## src/rtl/sr_pulse_driver.sv

```systemverilog
// Set/reset latch drive side: turns level requests into fixed-width,
// mutually exclusive s/r pulses and tracks the latch state in q_model.
`timescale 1ns/1ps
module sr_pulse_driver #(
  parameter int unsigned PULSE_W     = 2,
  parameter int unsigned GAP_W       = 1,
  parameter bit          FORCE_PULSE = 1'b0
) (
  input  logic clk,
  input  logic rst,
  input  logic req_valid,
  input  logic req_level,
  output logic req_ready,
  output logic s,
  output logic r,
  output logic q_model,
  output logic busy
);

  typedef enum logic [1:0] {
    IDLE  = 2'd0,
    PULSE = 2'd1,
    GAP   = 2'd2
  } state_t;

  localparam logic [7:0] PULSE_C = 8'(PULSE_W - 1);
  localparam logic [7:0] GAP_C   =
    (GAP_W == 0) ? 8'd0 : 8'(GAP_W - 1);

  state_t     state, state_d;
  logic [7:0] cnt, cnt_d;
  logic       s_d, r_d, q_d;
  logic       lvl, lvl_d;
  logic       fire;

  // A matching level is consumed without a pulse unless forced.
  assign fire = req_valid &&
                ((req_level != q_model) || FORCE_PULSE);

  always_comb begin
    state_d = state;
    cnt_d   = cnt;
    s_d     = s;
    r_d     = r;
    q_d     = q_model;
    lvl_d   = lvl;
    unique case (state)
      IDLE: begin
        if (fire) begin
          lvl_d   = req_level;
          cnt_d   = PULSE_C;
          s_d     = req_level;
          r_d     = !req_level;
          state_d = PULSE;
        end
      end
      PULSE: begin
        if (cnt != 8'd0) begin
          cnt_d = cnt - 8'd1;
        end else begin
          s_d = 1'b0;
          r_d = 1'b0;
          q_d = lvl;
          if (GAP_W == 0) begin
            state_d = IDLE;
          end else begin
            cnt_d   = GAP_C;
            state_d = GAP;
          end
        end
      end
      GAP: begin
        s_d = 1'b0;
        r_d = 1'b0;
        if (cnt != 8'd0) begin
          cnt_d = cnt - 8'd1;
        end else begin
          state_d = IDLE;
        end
      end
      default: begin
        s_d     = 1'b0;
        r_d     = 1'b0;
        state_d = IDLE;
      end
    endcase
  end

  always_ff @(posedge clk or negedge rst) begin
    if (!rst) begin
      state   <= IDLE;
      cnt     <= 8'd0;
      s       <= 1'b0;
      r       <= 1'b0;
      q_model <= 1'b0;
      lvl     <= 1'b0;
    end else begin
      state   <= state_d;
      cnt     <= cnt_d;
      s       <= s_d;
      r       <= r_d;
      q_model <= q_d;
      lvl     <= lvl_d;
    end
  end

  assign req_ready = (state == IDLE);
  assign busy      = (state != IDLE);

endmodule

```

## config.mk

```make
export PLATFORM = asap7
export DESIGN_NAME = sr_pulse_driver
export DESIGN_NICKNAME = d
export VERILOG_FILES = /design/src/rtl/sr_pulse_driver.sv
export SDC_FILE = /design/constraint.sdc
export NUM_CORES = 1
export LEC_CHECK = 0
export ABC_AREA = 1
export BUFFER_PORTS_ARGS = -buffer_cell BUFx3_ASAP7_75t_R
export CELL_PAD_IN_SITES_DETAIL_PLACEMENT = 1
export CELL_PAD_IN_SITES_GLOBAL_PLACEMENT = 1
export CORE_MARGIN = 1
export CORE_UTILIZATION = 47
export CORNER = TC
export CTS_CLUSTER_DIAMETER = 40
export DETAILED_ROUTE_END_ITERATION = 8
export PLACE_DENSITY_LB_ADDON = 0.2
export SYNTH_ARGS = -nofsm -noshare
export SYNTH_HDL_FRONTEND = slang
export SYNTH_SLANG_ARGS = --single-unit
```

## constraint.sdc

```tcl
# times in ps, capacitances in fF
create_clock -name clk -period 305 [get_ports clk]
set_input_delay 30.5 -clock clk [delete_from_list [all_inputs] [get_ports clk]]
set_output_delay 30.5 -clock clk [all_outputs]
set_load 3 [all_outputs]
```

# ---- Word level (Yosys, flattened, before mapping)
# Index checks and enable logic that the tools add are counted.
# Widths: inputs -> output; s select.
dict set report classes {
  add_sub_neg 1
  eq_ne 7
  mux 13
  n_bitwise 1
  reduce_logical 11
}
# cell n
set op_table {}
lappend op_table {{$mux 8} 3}
lappend op_table {{$pmux 8 s3} 1}
lappend op_table {{$reduce_bool 8->1} 1}
lappend op_table {{$sub 8x1->8 const B} 1}
lappend op_table {{$mux 2} 3}
lappend op_table {{$ne 2x2->1 const B} 3}
lappend op_table {{$pmux 2 s3} 1}
lappend op_table {{$reduce_and 2->1} 3}
lappend op_table {{$reduce_and 3->1} 2}
lappend op_table {{$pmux 1 s2} 2}
lappend op_table {{$mux 1} 3}
lappend op_table {{$reduce_bool 3->1} 1}
lappend op_table {{$eq 2x1->1 const B} 1}
lappend op_table {{$eq 2x2->1 const B} 1}
lappend op_table {{$logic_not 2->1} 1}
lappend op_table {{$ne 2x1->1 const B} 1}
lappend op_table {{$reduce_bool 2->1} 1}
lappend op_table {{$logic_and 1x1->1} 1}
lappend op_table {{$logic_not 1->1} 1}
lappend op_table {{$ne 1x1->1} 1}
lappend op_table {{$not 1->1} 1}
dict set report word_totals {
  ff_bits 14
  out_inout_bits 5
  word_cells 39
}

# ---- Depth between registers and ports, before layout
# Gate-level depths: netlist of run 1.
dict set report logic_depth {
  depth_word 4
  depth_mapped 8
  mapped_depth_nobuf 7
}

# ---- Worst setup path after synthesis of run 1
# No wires, ideal clock.
dict set report synth_timing {
  path_type {register to register}
  start {reg cnt[0]}
  end {reg cnt[0]}
  setup_time_ps 21.7
  t_arrival_ps 232.8
  required_ps 283.3
  slack_ps 50.5
  stages_incl_launch_ff 8
  period_less_slack_ps 254.5
  path_cell_list {DFFASRHQNx1 > NAND2x2 > NOR2x2 > AO21x1 > BUFx6f > NAND2x2 > NOR2x1 > NOR2x2}
}
dict set report synth_between {
  elab_chain_len 3
}
# element line_no
set synth_lines {}
lappend synth_lines {{start: declaration} 31} ;# logic [7:0] cnt, cnt_d;
lappend synth_lines {{start signal: assignment} 99} ;# cnt <= cnt_d;
lappend synth_lines {{$sub 8x1->8 / $reduce_bool 8->1 (equally long branches)} --}
lappend synth_lines {{$mux 8, or another cell as far along} 75} ;# if (cnt != 8'd0) begin
lappend synth_lines {{$pmux 8 s3 / $reduce_and 3->1 (equally long branches)} --}
# Parallel ways exist; a longest one is shown, timed or not. The select of a mux whose other input is x is not followed.
# A chain may end at the register's enable or synchronous reset.

# ---- Final worst setup path of run 1
dict set report layout_timing {
  start {reg cnt[0]}
  end {reg cnt[2]}
}
# The elaborated chain is that of the path after synthesis.

==> results by group, run 1 <==
Yosys
  • Yosys warnings: 1
  • Synth cell types: 22
  • Synth top cells by count: OAI21x1, INVx1, DFFASRHQNx1
  • Mean post-synth cell area: between 0.1 and 0.15 µm²
  • Share of the synthesized area in the top cell type: 38.76%
  • Cells after Synth: a little under 100
  • Post-synth top area cell: DFFASRHQNx1
  • Ys async rst share: 100.0%
  • Synth area leaders: DFFASRHQNx1, OAI21x1, NAND3x1, NOR2x1, INVx1
  • Post-Synthesis Cell Area: 13.69 µm²
  • Most frequent cell after synthesis: OAI21x1
  • Post-synthesis sequential area ratio: about two fifths
  • Synthesized flop and latch total: 14
  • Main synth FF type: DFFASRHQNx1

Clock tree
  • Maximum clock path buffer count: 2
  • Clock slew at reported path FFs: around 26 ps
  • Cts bufs inserted: 3
  • Worst skew pair latency: between 40 and 50 ps
  • H-tree Lvls: 1
  • CTS resizes: 0
  • CTS tree: done
  • CTS root buffer: BUFx2
  • CTS Sinks: 14

Setup path
  • Critical setup path kind: register to register
  • R2R setup slack: between 30 and 40 ps
  • CP startpoint kind: register
  • Crit-path max cell delay: 83 ps
  • R2r startpoint: cnt[0]
  • Crit path from: cnt[0]
  • Worst EP arrival: around 290 ps
  • FF-to-FF End: cnt[2]
  • CP most frequent cell: OAI21x1
  • Crit path buf inv count: 0
  • CP max FO: 6
  • Required time worst endpoint: around 330 ps
  • CP endpoint kind: register
  • Crit path max-delay family: simple AND/OR/NAND/NOR gates
  • Worst Reg-to-Reg Cells: 6
  • WP depth: 6
  • CP endpoint: cnt[2]
  • CP max stage cell: DFFASRHQNx1
  • Critical Path, Cell by Cell: NAND2x2 > NOR2x2 > AND2x4 > OAI21x1 > OAI21x1 > OAI21x1

Hold path
  • HP Class: input pin to register

Floorplan
  • Number of I/O pins: 9
  • Area of the core: between 20 and 30 µm²
  • Row Count: 19
  • Die area: approximately 55 µm²
  • Die X: between 7 and 8 µm
  • Height of the die: roughly 7.4 µm
  • Starting Density: approximately half

Job
  • Max cap viols: 0

Layout
  • Post-route cell area: approximately 17 µm²
  • Fill cell count: between 200 and 250
  • Share of layout cells above drive strength 1: between 20% and 30%
  • NumNets Final: 130
  • Final core occ: just over 60%
  • Ant. Diodes: 0
  • Area Overhead vs Synth: 20.87%

Global route
  • GRT Resource Usage Total: between 5 and 6%
  • Congestion Overflow GR: 0
  • Vias in the first global route: about 870
  • First-pass GRT wire length: between 300 and 400 µm
  • Largest net degree at the start of global routing: 15

Placement
  • Routability cong.: between 0.4 and 0.5
  • DP Worst Slack: 37.39 ps
  • Post-placement cell area: approximately 16 µm²
  • Number of I/O port buffers: 8
  • Post-DP HPWL: approximately 190 µm

STA
  • Final period util: 87.32%
  • Unrepaired setup endpoints after global routing: no
  • Period minus WS final: ~270 ps
  • Endpoints failing setup: 0
  • Final WS setup: a little under 40 ps
  • Clock Skew: between 2 and 3 ps
  • Rel. slew slack: between 70% and 80%
  • Final Hold Fails: 0
  • Maximum clock frequency: about 3.8 GHz
  • Max-slew violations: 0
  • Worst Tran Pin Value: 75.20 ps
  • Setup_tns: 0 ps

Pwr
  • Leakage dissipation: about 15 nW
  • Worst vdd ir: 2197 µV
  • Pwr Total: roughly 0.084 mW
  • P per Cell Area: between 5000 and 6000 nW/µm²

Detailed routing
  • DRC viols: 0
  • WL M4: around 16 µm
  • Detailed Routing Iterations Pass 1: 3
  • M2 wire length: about 90 µm
  • WL per Instance: between 1 and 1.5 µm
  • Antenna-violating nets left: 0
  • Final WL: approximately 230 µm
  • Via count: around 900
  • Detailed-route vias per instance: between 5 and 6
  • DR WL M3: 110 µm
  • Iter 0 DRT Violations: 19

Outcome
  • Outcome: complete, no violations
-- per-layer routing --
layer / GRT usage, % / vias to the layer above / share of wire (%)
M2: 13.09 / 496 / 40
M6: 0 / 0 / 0
M5: 2.529 / 0 / 3.6
M4: 1.756 / 11 / 7.1
M1: - / 350 / -
M7: 0 / - / 0
M3: 11.86 / 40 / 49
-- cell type report --
cell class,instances,area [µm²],area share (%)
multi-input combinational,64,7.334,44.32
inverter,18,0.8602,5.198
tap,38,1.108,6.696
tie,14,0.6124,3.700
timing repair buffer,11,0.9331,5.639
sequential,14,5.307,32.07
clock buffer,4,0.3937,2.379
-- what timing repair did --
item,CTS,global route
endpoints found under the hold margin,14,0
hold buffers,2,0
setup buffers,0,0
-- flip-flops by register name, indices dropped and copies added (netlist names) --
signal,cells
state,2
lvl,1
s,1
q_model,1
cnt,8
r,1
-- worst min path at each step --
stage / start / to / slack (ps) / cells after the start
2_1_floorplan: rst / cnt[0] / 9 / 0
3_3_place_gp: rst / state[1] / 32 / 1
3_5_place_dp: rst / q_model / 33 / 1
4_1_cts: req_level / r / 12 / 3
5_1_grt: req_level / r / 12 / 3
6_report: req_level / r / 14 / 3
-- where the power goes --
group | internal, mW | switching [mW] | leakage (nW)
logic | 0.00157 | 0.00338 | 11.6
registers | 0.0407 | 0.000179 | 2.58
clock network | 0.0210 | 0.0175 | 0.443
total | 0.0633 | 0.0211 | 14.7
-- tightest hold or removal path: cells and delay by family --
family | cells | cell delay [ps]
simple gates | 1 | 19
buf+inv | 1 | 14
compound gates | 1 | 9
-- stage by stage --
step           hold slack, ps  instances
5_1_grt                 11.61        163
4_1_cts                 12.40        163
3_5_place_dp            32.63        157
6_report                14.45        163
3_3_place_gp            32.17        157
2_1_floorplan           9.337        111
-- cell families after synthesis --
family          share of synthesized area [%]
compound gates                          19.38
flops                                   38.76
simple gates                            31.84
other cells                            0.3195
xor+xnor                                2.343
buf+inv                                 7.348
-- cells in the final DEF, fill, tap and decap left out, types with 4 or more instances in the layout --
| cell type | netlist | routed |
|---|---|---|
| NAND2x2 | 4 | 4 |
| NAND2x1 | 7 | 7 |
| INVx1 | 16 | 16 |
| TIEHIx1 | 1 | 14 |
| OAI21x1 | 17 | 17 |
| DFFASRHQNx1 | 14 | 14 |
| NAND3x1 | 6 | 6 |
| BUFx2 | 0 | 5 |
| BUFx3 | 0 | 9 |
| NOR2x1 | 11 | 11 |
No activity file was read; power rests on OpenSTA's default activity.
==> inputs of run 2 (changes only) <==
GPL_TIMING_DRIVEN = 0   (was not set)
==> run 2 against run 1 <==
Clock skew is 0.85 ps higher. Final cell count stayed put. Power is 0.17% higher. Global-route usage is 0.74 points higher. Non-clock buffer count stayed put. Core utilization is 0.21 points higher. Count of clock-buffer cells in the layout stayed put. Flip-flop and latch count stayed put. Via count is 1.3% higher. Wire length is 12% higher. Worst setup slack worse by 6.0 ps. Critical endpoint is now cnt[4]. Largest cell class unchanged.
==> results by group, run 2 (synthesis results as in run 1) <==
Detailed routing
  • Detailed Routing Iterations Pass 1: 2 (-1)
  • Final WL: 252 µm (+12%)
  • Antenna-violating nets left: 0 (unchanged)
  • WL per Instance: 1.546 µm (+12%)
  • Iter 0 DRT Violations: 33 (+14)
  • Detailed-route vias per instance: 5.577 (+1.3%)
  • DRC viols: 0 (unchanged)
  • Via count: 909 (+1.3%)

Placement
  • Post-placement cell area: 16.07 µm² (+0.36%)
  • Number of I/O port buffers: 8 (unchanged)
  • Routability cong.: 0.4781 (-1.1%)
  • DP Worst Slack: 32.77 ps (-4.628 ps)
  • Post-DP HPWL: 205 µm (+9.9%)

STA
  • Endpoints failing setup: 0 (unchanged)
  • Period minus WS final: 272.3 ps (+5.991 ps)
  • Rel. slew slack: 75.09% (-1.4 points)
  • Maximum clock frequency: 3.672 GHz (-2.2%)
  • Worst Tran Pin Value: 79.70 ps (+4.505 ps)
  • Final Hold Fails: 0 (unchanged)
  • Min Hold Slack: 15.19 ps (+0.7426 ps)
  • Unrepaired setup endpoints after global routing: no
  • Final WS setup: 32.68 ps (-5.991 ps)
  • Max-slew violations: 0 (unchanged)
  • Setup_tns: 0 ps (unchanged)
  • Clock Skew: 3.639 ps (+0.8503 ps)
  • Final period util: 89.28% (+2.0 points)

Floorplan
  • Number of I/O pins: 9 (unchanged)
  • Area of the core: 27.43 µm² (unchanged)
  • Die area: 54.72 µm² (unchanged)
  • Height of the die: 7.397 µm (unchanged)
  • Die X: 7.397 µm (unchanged)
  • Starting Density: 49.92% (unchanged)
  • Row Count: 19 (unchanged)

Setup path
  • CP max FO: 7 (+1)
  • Critical setup path kind: register to register
  • Worst Reg-to-Reg Cells: 7 (+1)
  • Worst EP arrival: 298 ps (+7 ps)
  • CP startpoint kind: register
  • CP endpoint kind: register
  • Required time worst endpoint: 331 ps (about the same)

Clock tree
  • CTS Sinks: 14 (unchanged)
  • Cts bufs inserted: 3 (unchanged)
  • Maximum clock path buffer count: 2 (unchanged)
  • Worst skew pair latency: 43 ps (about the same)
  • CTS root buffer: BUFx2
  • Clock slew at reported path FFs: 27 ps (about the same)
  • H-tree Lvls: 1 (unchanged)
  • CTS tree: done

Pwr
  • Worst vdd ir: 2741 µV (+25%)
  • Pwr Total: 0.08450 mW (+0.17%)
  • Leakage dissipation: 14.87 nW (+1.4%)
  • P per Cell Area: 5088 nW/µm² (-0.18%)

Layout
  • Area Overhead vs Synth: 21.30%
  • NumNets Final: 130 (unchanged)
  • Largest registers: cnt (8), state (2)
  • Reg with most FFs: cnt
  • Share of layout cells above drive strength 1: 24.00% (unchanged)
  • Most frequent cells in the layout: OAI21x1, INVx1, DFFASRHQNx1, TIEHIx1, NOR2x1
  • Max FFs per register: 8 (unchanged)
  • Post-route cell area: 16.61 µm² (+0.35%)
  • Commonest non-fill, non-tap cell in the layout: OAI21x1
  • Ant. Diodes: 0 (unchanged)

Job
  • Max cap viols: 0 (unchanged)

Global route
  • Largest net degree at the start of global routing: 15 (unchanged)
  • GRT Resource Usage Total: 6.692% (+0.74 points)
  • Vias in the first global route: 926 (+5.9%)
  • First-pass GRT wire length: 428 µm (+9.7%)
  • Congestion Overflow GR: 0 (unchanged)

Hold path
  • Hold Path Stages: 3 (unchanged)
  • HP Class: input pin to register

Outcome
  • Outcome: complete, no violations
## run 2: cell types whose count changed in the layout (fill, tap and decap cells not counted)
cell / delta
BUFx6f: +1
BUFx3: -1
## run 2: worst paths after layout
| kind | from | slack [ps] | endpoint |
|---|---|---|---|
| max reg2reg | cnt[0] | 33 | cnt[4] |
| min | req_level | 15 | r |
| max in group asynchronous | rst | 268 | s |
| max | cnt[0] | 33 | cnt[4] |
| min in group asynchronous | rst | 16 | state[0] |
| min reg2reg | s | 57 | s |
## run 2: final cells by class
type	instances	area, µm²
Tie cell	14	0.6124
Clock buffer	4	0.3937
Inverter	18	0.8602
Buffer	1	0.1458
Multi-Input combinational cell	64	7.334
Fill cell	204	10.82
Tap cell	38	1.108
Sequential cell	14	5.307
Timing Repair Buffer	10	0.8456
## run 2: where the power goes
part | switching, mW | internal (mW)
Sequential | 0.000170 | 0.0407
Clock | 0.0176 | 0.0210
Combinational | 0.00348 | 0.00157
Total | 0.0212 | 0.0633
## run 2: critical path: stages, from the launching register on
cell,delay [ps]
DFFASRHQNx1,83
NAND2x2,32
NOR2x2,26
AO21x1,29
BUFx6f,24
NAND2x2,25
INVx5,16
OAI21x1,15
## run 2: what timing repair did
| item | 4_1_cts | 5_1_grt |
|---|---|---|
| endpoints found under the hold margin | 14 | 0 |
| hold buffers | 2 | 0 |
| setup buffers | 0 | 0 |
| gates resized for setup | 0 | 0 |
## run 2: metal layers
layer | vias up | global-route usage [%] | wire length [µm]
M5 | 0 | 3.018 | 9
M1 | 350 | - | -
M2 | 506 | 13.71 | 91
M3 | 43 | 14.05 | 131
M6 | 0 | 0 | 0
M7 | - | 0 | 0
M4 | 10 | 1.995 | 20
## run 2: per-stage QoR
stage	utilization, %	cells
after global routing	60.55	163
after CTS	60.55	163
after floorplan	-	111
after global placement	58.59	157
final	60.55	163
after detailed placement	58.59	157
==> inputs of run 3 (changes only) <==
CORE_ASPECT_RATIO = 0.6   (was not set)
CTS_CLUSTER_DIAMETER = 25   (was 40)
clock period = 300 ps   (was 305 ps; I/O delays follow)
==> run 3 against run 2 <==
Critical path depth unchanged. Core utilization down 2.1 points. Flip-flop and latch count unchanged. Combinational power rose by 2%. Sequential power increased by 2%. Non-clock buffer count did not move. Final cell count fell by 4.9%. Via count grew 1.5%. Wire length fell by 6.0%. Global-route usage fell by 0.69 points. Critical path type unchanged. Critical endpoint is now cnt[6].
==> results by group, run 3 (synthesis results as in run 1) <==
Outcome
  • Outcome: complete, no violations

Job
  • Max cap viols: 0 (unchanged)

Layout
  • Multi-input gate area: 7.334 µm² (unchanged)
  • Largest registers: cnt (8), state (2)
  • Area Overhead vs Synth: 19.59%
  • Most frequent cells in the layout: OAI21x1, INVx1, DFFASRHQNx1, TIEHIx1, NOR2x1
  • Commonest non-fill, non-tap cell in the layout: OAI21x1
  • Max FFs per register: 8 (unchanged)
  • Share of layout cells above drive strength 1: 24.00% (unchanged)
  • Reg with most FFs: cnt
  • Ant. Diodes: 0 (unchanged)
  • Seq. cell area: 5.307 µm² (unchanged)
  • NumNets Final: 130 (unchanged)
  • Non-Filler Instances: 155 (-4.9%)
  • Fill cell count: 213 (+4.4%)

Clock tree
  • H-tree Lvls: 1 (unchanged)
  • Cts bufs inserted: 3 (unchanged)
  • CTS Sinks: 14 (unchanged)
  • CTS root buffer: BUFx2
  • Maximum clock path buffer count: 2 (unchanged)
  • Clock slew at reported path FFs: 26 ps (about the same)
  • CTS tree: done
  • Worst skew pair latency: 43 ps (about the same)

Global route
  • First-pass GRT wire length: 396 µm (-7.5%)
  • Largest net degree at the start of global routing: 15 (unchanged)
  • GRT Resource Usage Total: 5.998% (-0.69 points)
  • Vias in the first global route: 849 (-8.3%)
  • Congestion Overflow GR: 0 (unchanged)

Floorplan
  • Die X: 8.967 µm (+21%)
  • Row Count: 15 (-4)
  • Area of the core: 27.99 µm² (+2.1%)
  • Starting Density: 48.91% (-1.0 points)
  • Die area: 55.42 µm² (+1.3%)
  • Height of the die: 6.180 µm (-16%)
  • Number of I/O pins: 9 (unchanged)

Detailed routing
  • Final WL: 237 µm (-6.0%)
  • Detailed-route vias per instance: 5.955 (+6.8%)
  • Iter 0 DRT Violations: 5 (-85%)
  • WL per Instance: 1.529 µm (-1.1%)
  • Via count: 923 (+1.5%)
  • Detailed Routing Iterations Pass 1: 2 (unchanged)
  • Antenna-violating nets left: 0 (unchanged)
  • DRC viols: 0 (unchanged)

STA
  • Unrepaired setup endpoints after global routing: no
  • Final period util: 90.74% (+1.5 points)
  • Worst Tran Pin Value: 77.63 ps (-2.076 ps)
  • Final Hold Fails: 0 (unchanged)
  • Setup_tns: 0 ps (unchanged)
  • Clock Skew: 3.128 ps (-0.5113 ps)
  • Max-slew violations: 0 (unchanged)
  • Endpoints failing setup: 0 (unchanged)
  • Period minus WS final: 272.2 ps (-0.08330 ps)
  • Rel. slew slack: 75.74% (+0.65 points)
  • Maximum clock frequency: 3.673 GHz (about the same)

Placement
  • DP Cell Count: 149 (-5.1%)
  • Number of I/O port buffers: 8 (unchanged)
  • Post-DP HPWL: 184.9 µm (-9.8%)
  • Routability cong.: 0.4758 (-0.48%)

Pwr
  • P per Cell Area: 5243 nW/µm² (+3.0%)
  • Leakage dissipation: 14.87 nW (unchanged)
  • Worst vdd ir: 1299 µV (-53%)

Setup path
  • CP endpoint kind: register
  • Required time worst endpoint: 325 ps (-5 ps)
  • CP startpoint kind: register
  • Critical setup path kind: register to register
  • CP max FO: 7 (unchanged)
  • Worst EP arrival: 298 ps (about the same)

Hold path
  • HP Class: input pin to register
-- run 3: timing repair --
action                    CTS  global route
resized for setup           0             0
hold buffers                2             0
setup buffers               0             0
hold endpoints to repair   14             0
-- run 3: power breakdown --
part,total (mW),internal (mW),switching [mW]
clock,0.0391,0.0214,0.0178
sequential,0.0416,0.0414,0.000199
combinational,0.00514,0.00160,0.00353
-- run 3: layer usage --
| layer | share of wire, % | vias up | GRT usage, % | routed length (µm) |
|---|---|---|---|---|
| M3 | 42 | 35 | 10.20 | 100 |
| M2 | 47 | 529 | 15.33 | 112 |
| M6 | 0 | 0 | 0 | 0 |
| M1 | - | 350 | - | - |
| M5 | 3.8 | 0 | 1.106 | 9 |
| M4 | 6.8 | 9 | 2.731 | 16 |
| M7 | 0 | - | 0 | 0 |
-- run 3: final timing paths --
check / from / to / slack (ps) / cells past startpoint
min in group asynchronous: rst / q_model / 20 / 3
max: cnt[0] / cnt[6] / 28 / 7
min: req_level / r / 12 / 3
min reg2reg: r / r / 56 / 1
max reg2reg: cnt[0] / cnt[6] / 28 / 7
max in group asynchronous: rst / cnt[0] / 260 / 3
-- run 3: through the flow --
| step | power [mW] | hold WS (ps) | utilization [%] | cell area [µm²] | setup slack, ps |
|---|---|---|---|---|---|
| finish | 0.08584 | 12.48 | 58.49 | 16.37 | 27.77 |
| detailed placement | 0.04750 | 32.14 | 56.56 | 15.83 | 28.23 |
| global route | 0.08904 | 9.048 | 58.49 | 16.37 | 19.84 |
| global placement | 0.04743 | 31.77 | 56.56 | 15.83 | 30.40 |
| floorplan | 0.04522 | 8.837 | - | 14.26 | 45.47 |
| CTS | 0.08688 | 10.33 | 58.49 | 16.37 | 29.42 |
-- run 3: critical path: stages (launching register included) --
cell and delay, ps:
DFFASRHQNx1 84, NAND2x2 32, NOR2x2 26, AO21x1 29, BUFx6f 24, NAND2x2 25
INVx5 16, OAI21x1 15
-- run 3: cell type report --
| type | instances | share of cell area (%) |
|---|---|---|
| Sequential cell | 14 | 32.41 |
| Tie cell | 14 | 3.740 |
| Multi-Input combinational cell | 64 | 44.79 |
| Tap cell | 30 | 5.343 |
| Clock buffer | 4 | 2.404 |
| Buffer | 1 | 0.8905 |
| Timing Repair Buffer | 10 | 5.165 |
| Inverter | 18 | 5.254 |
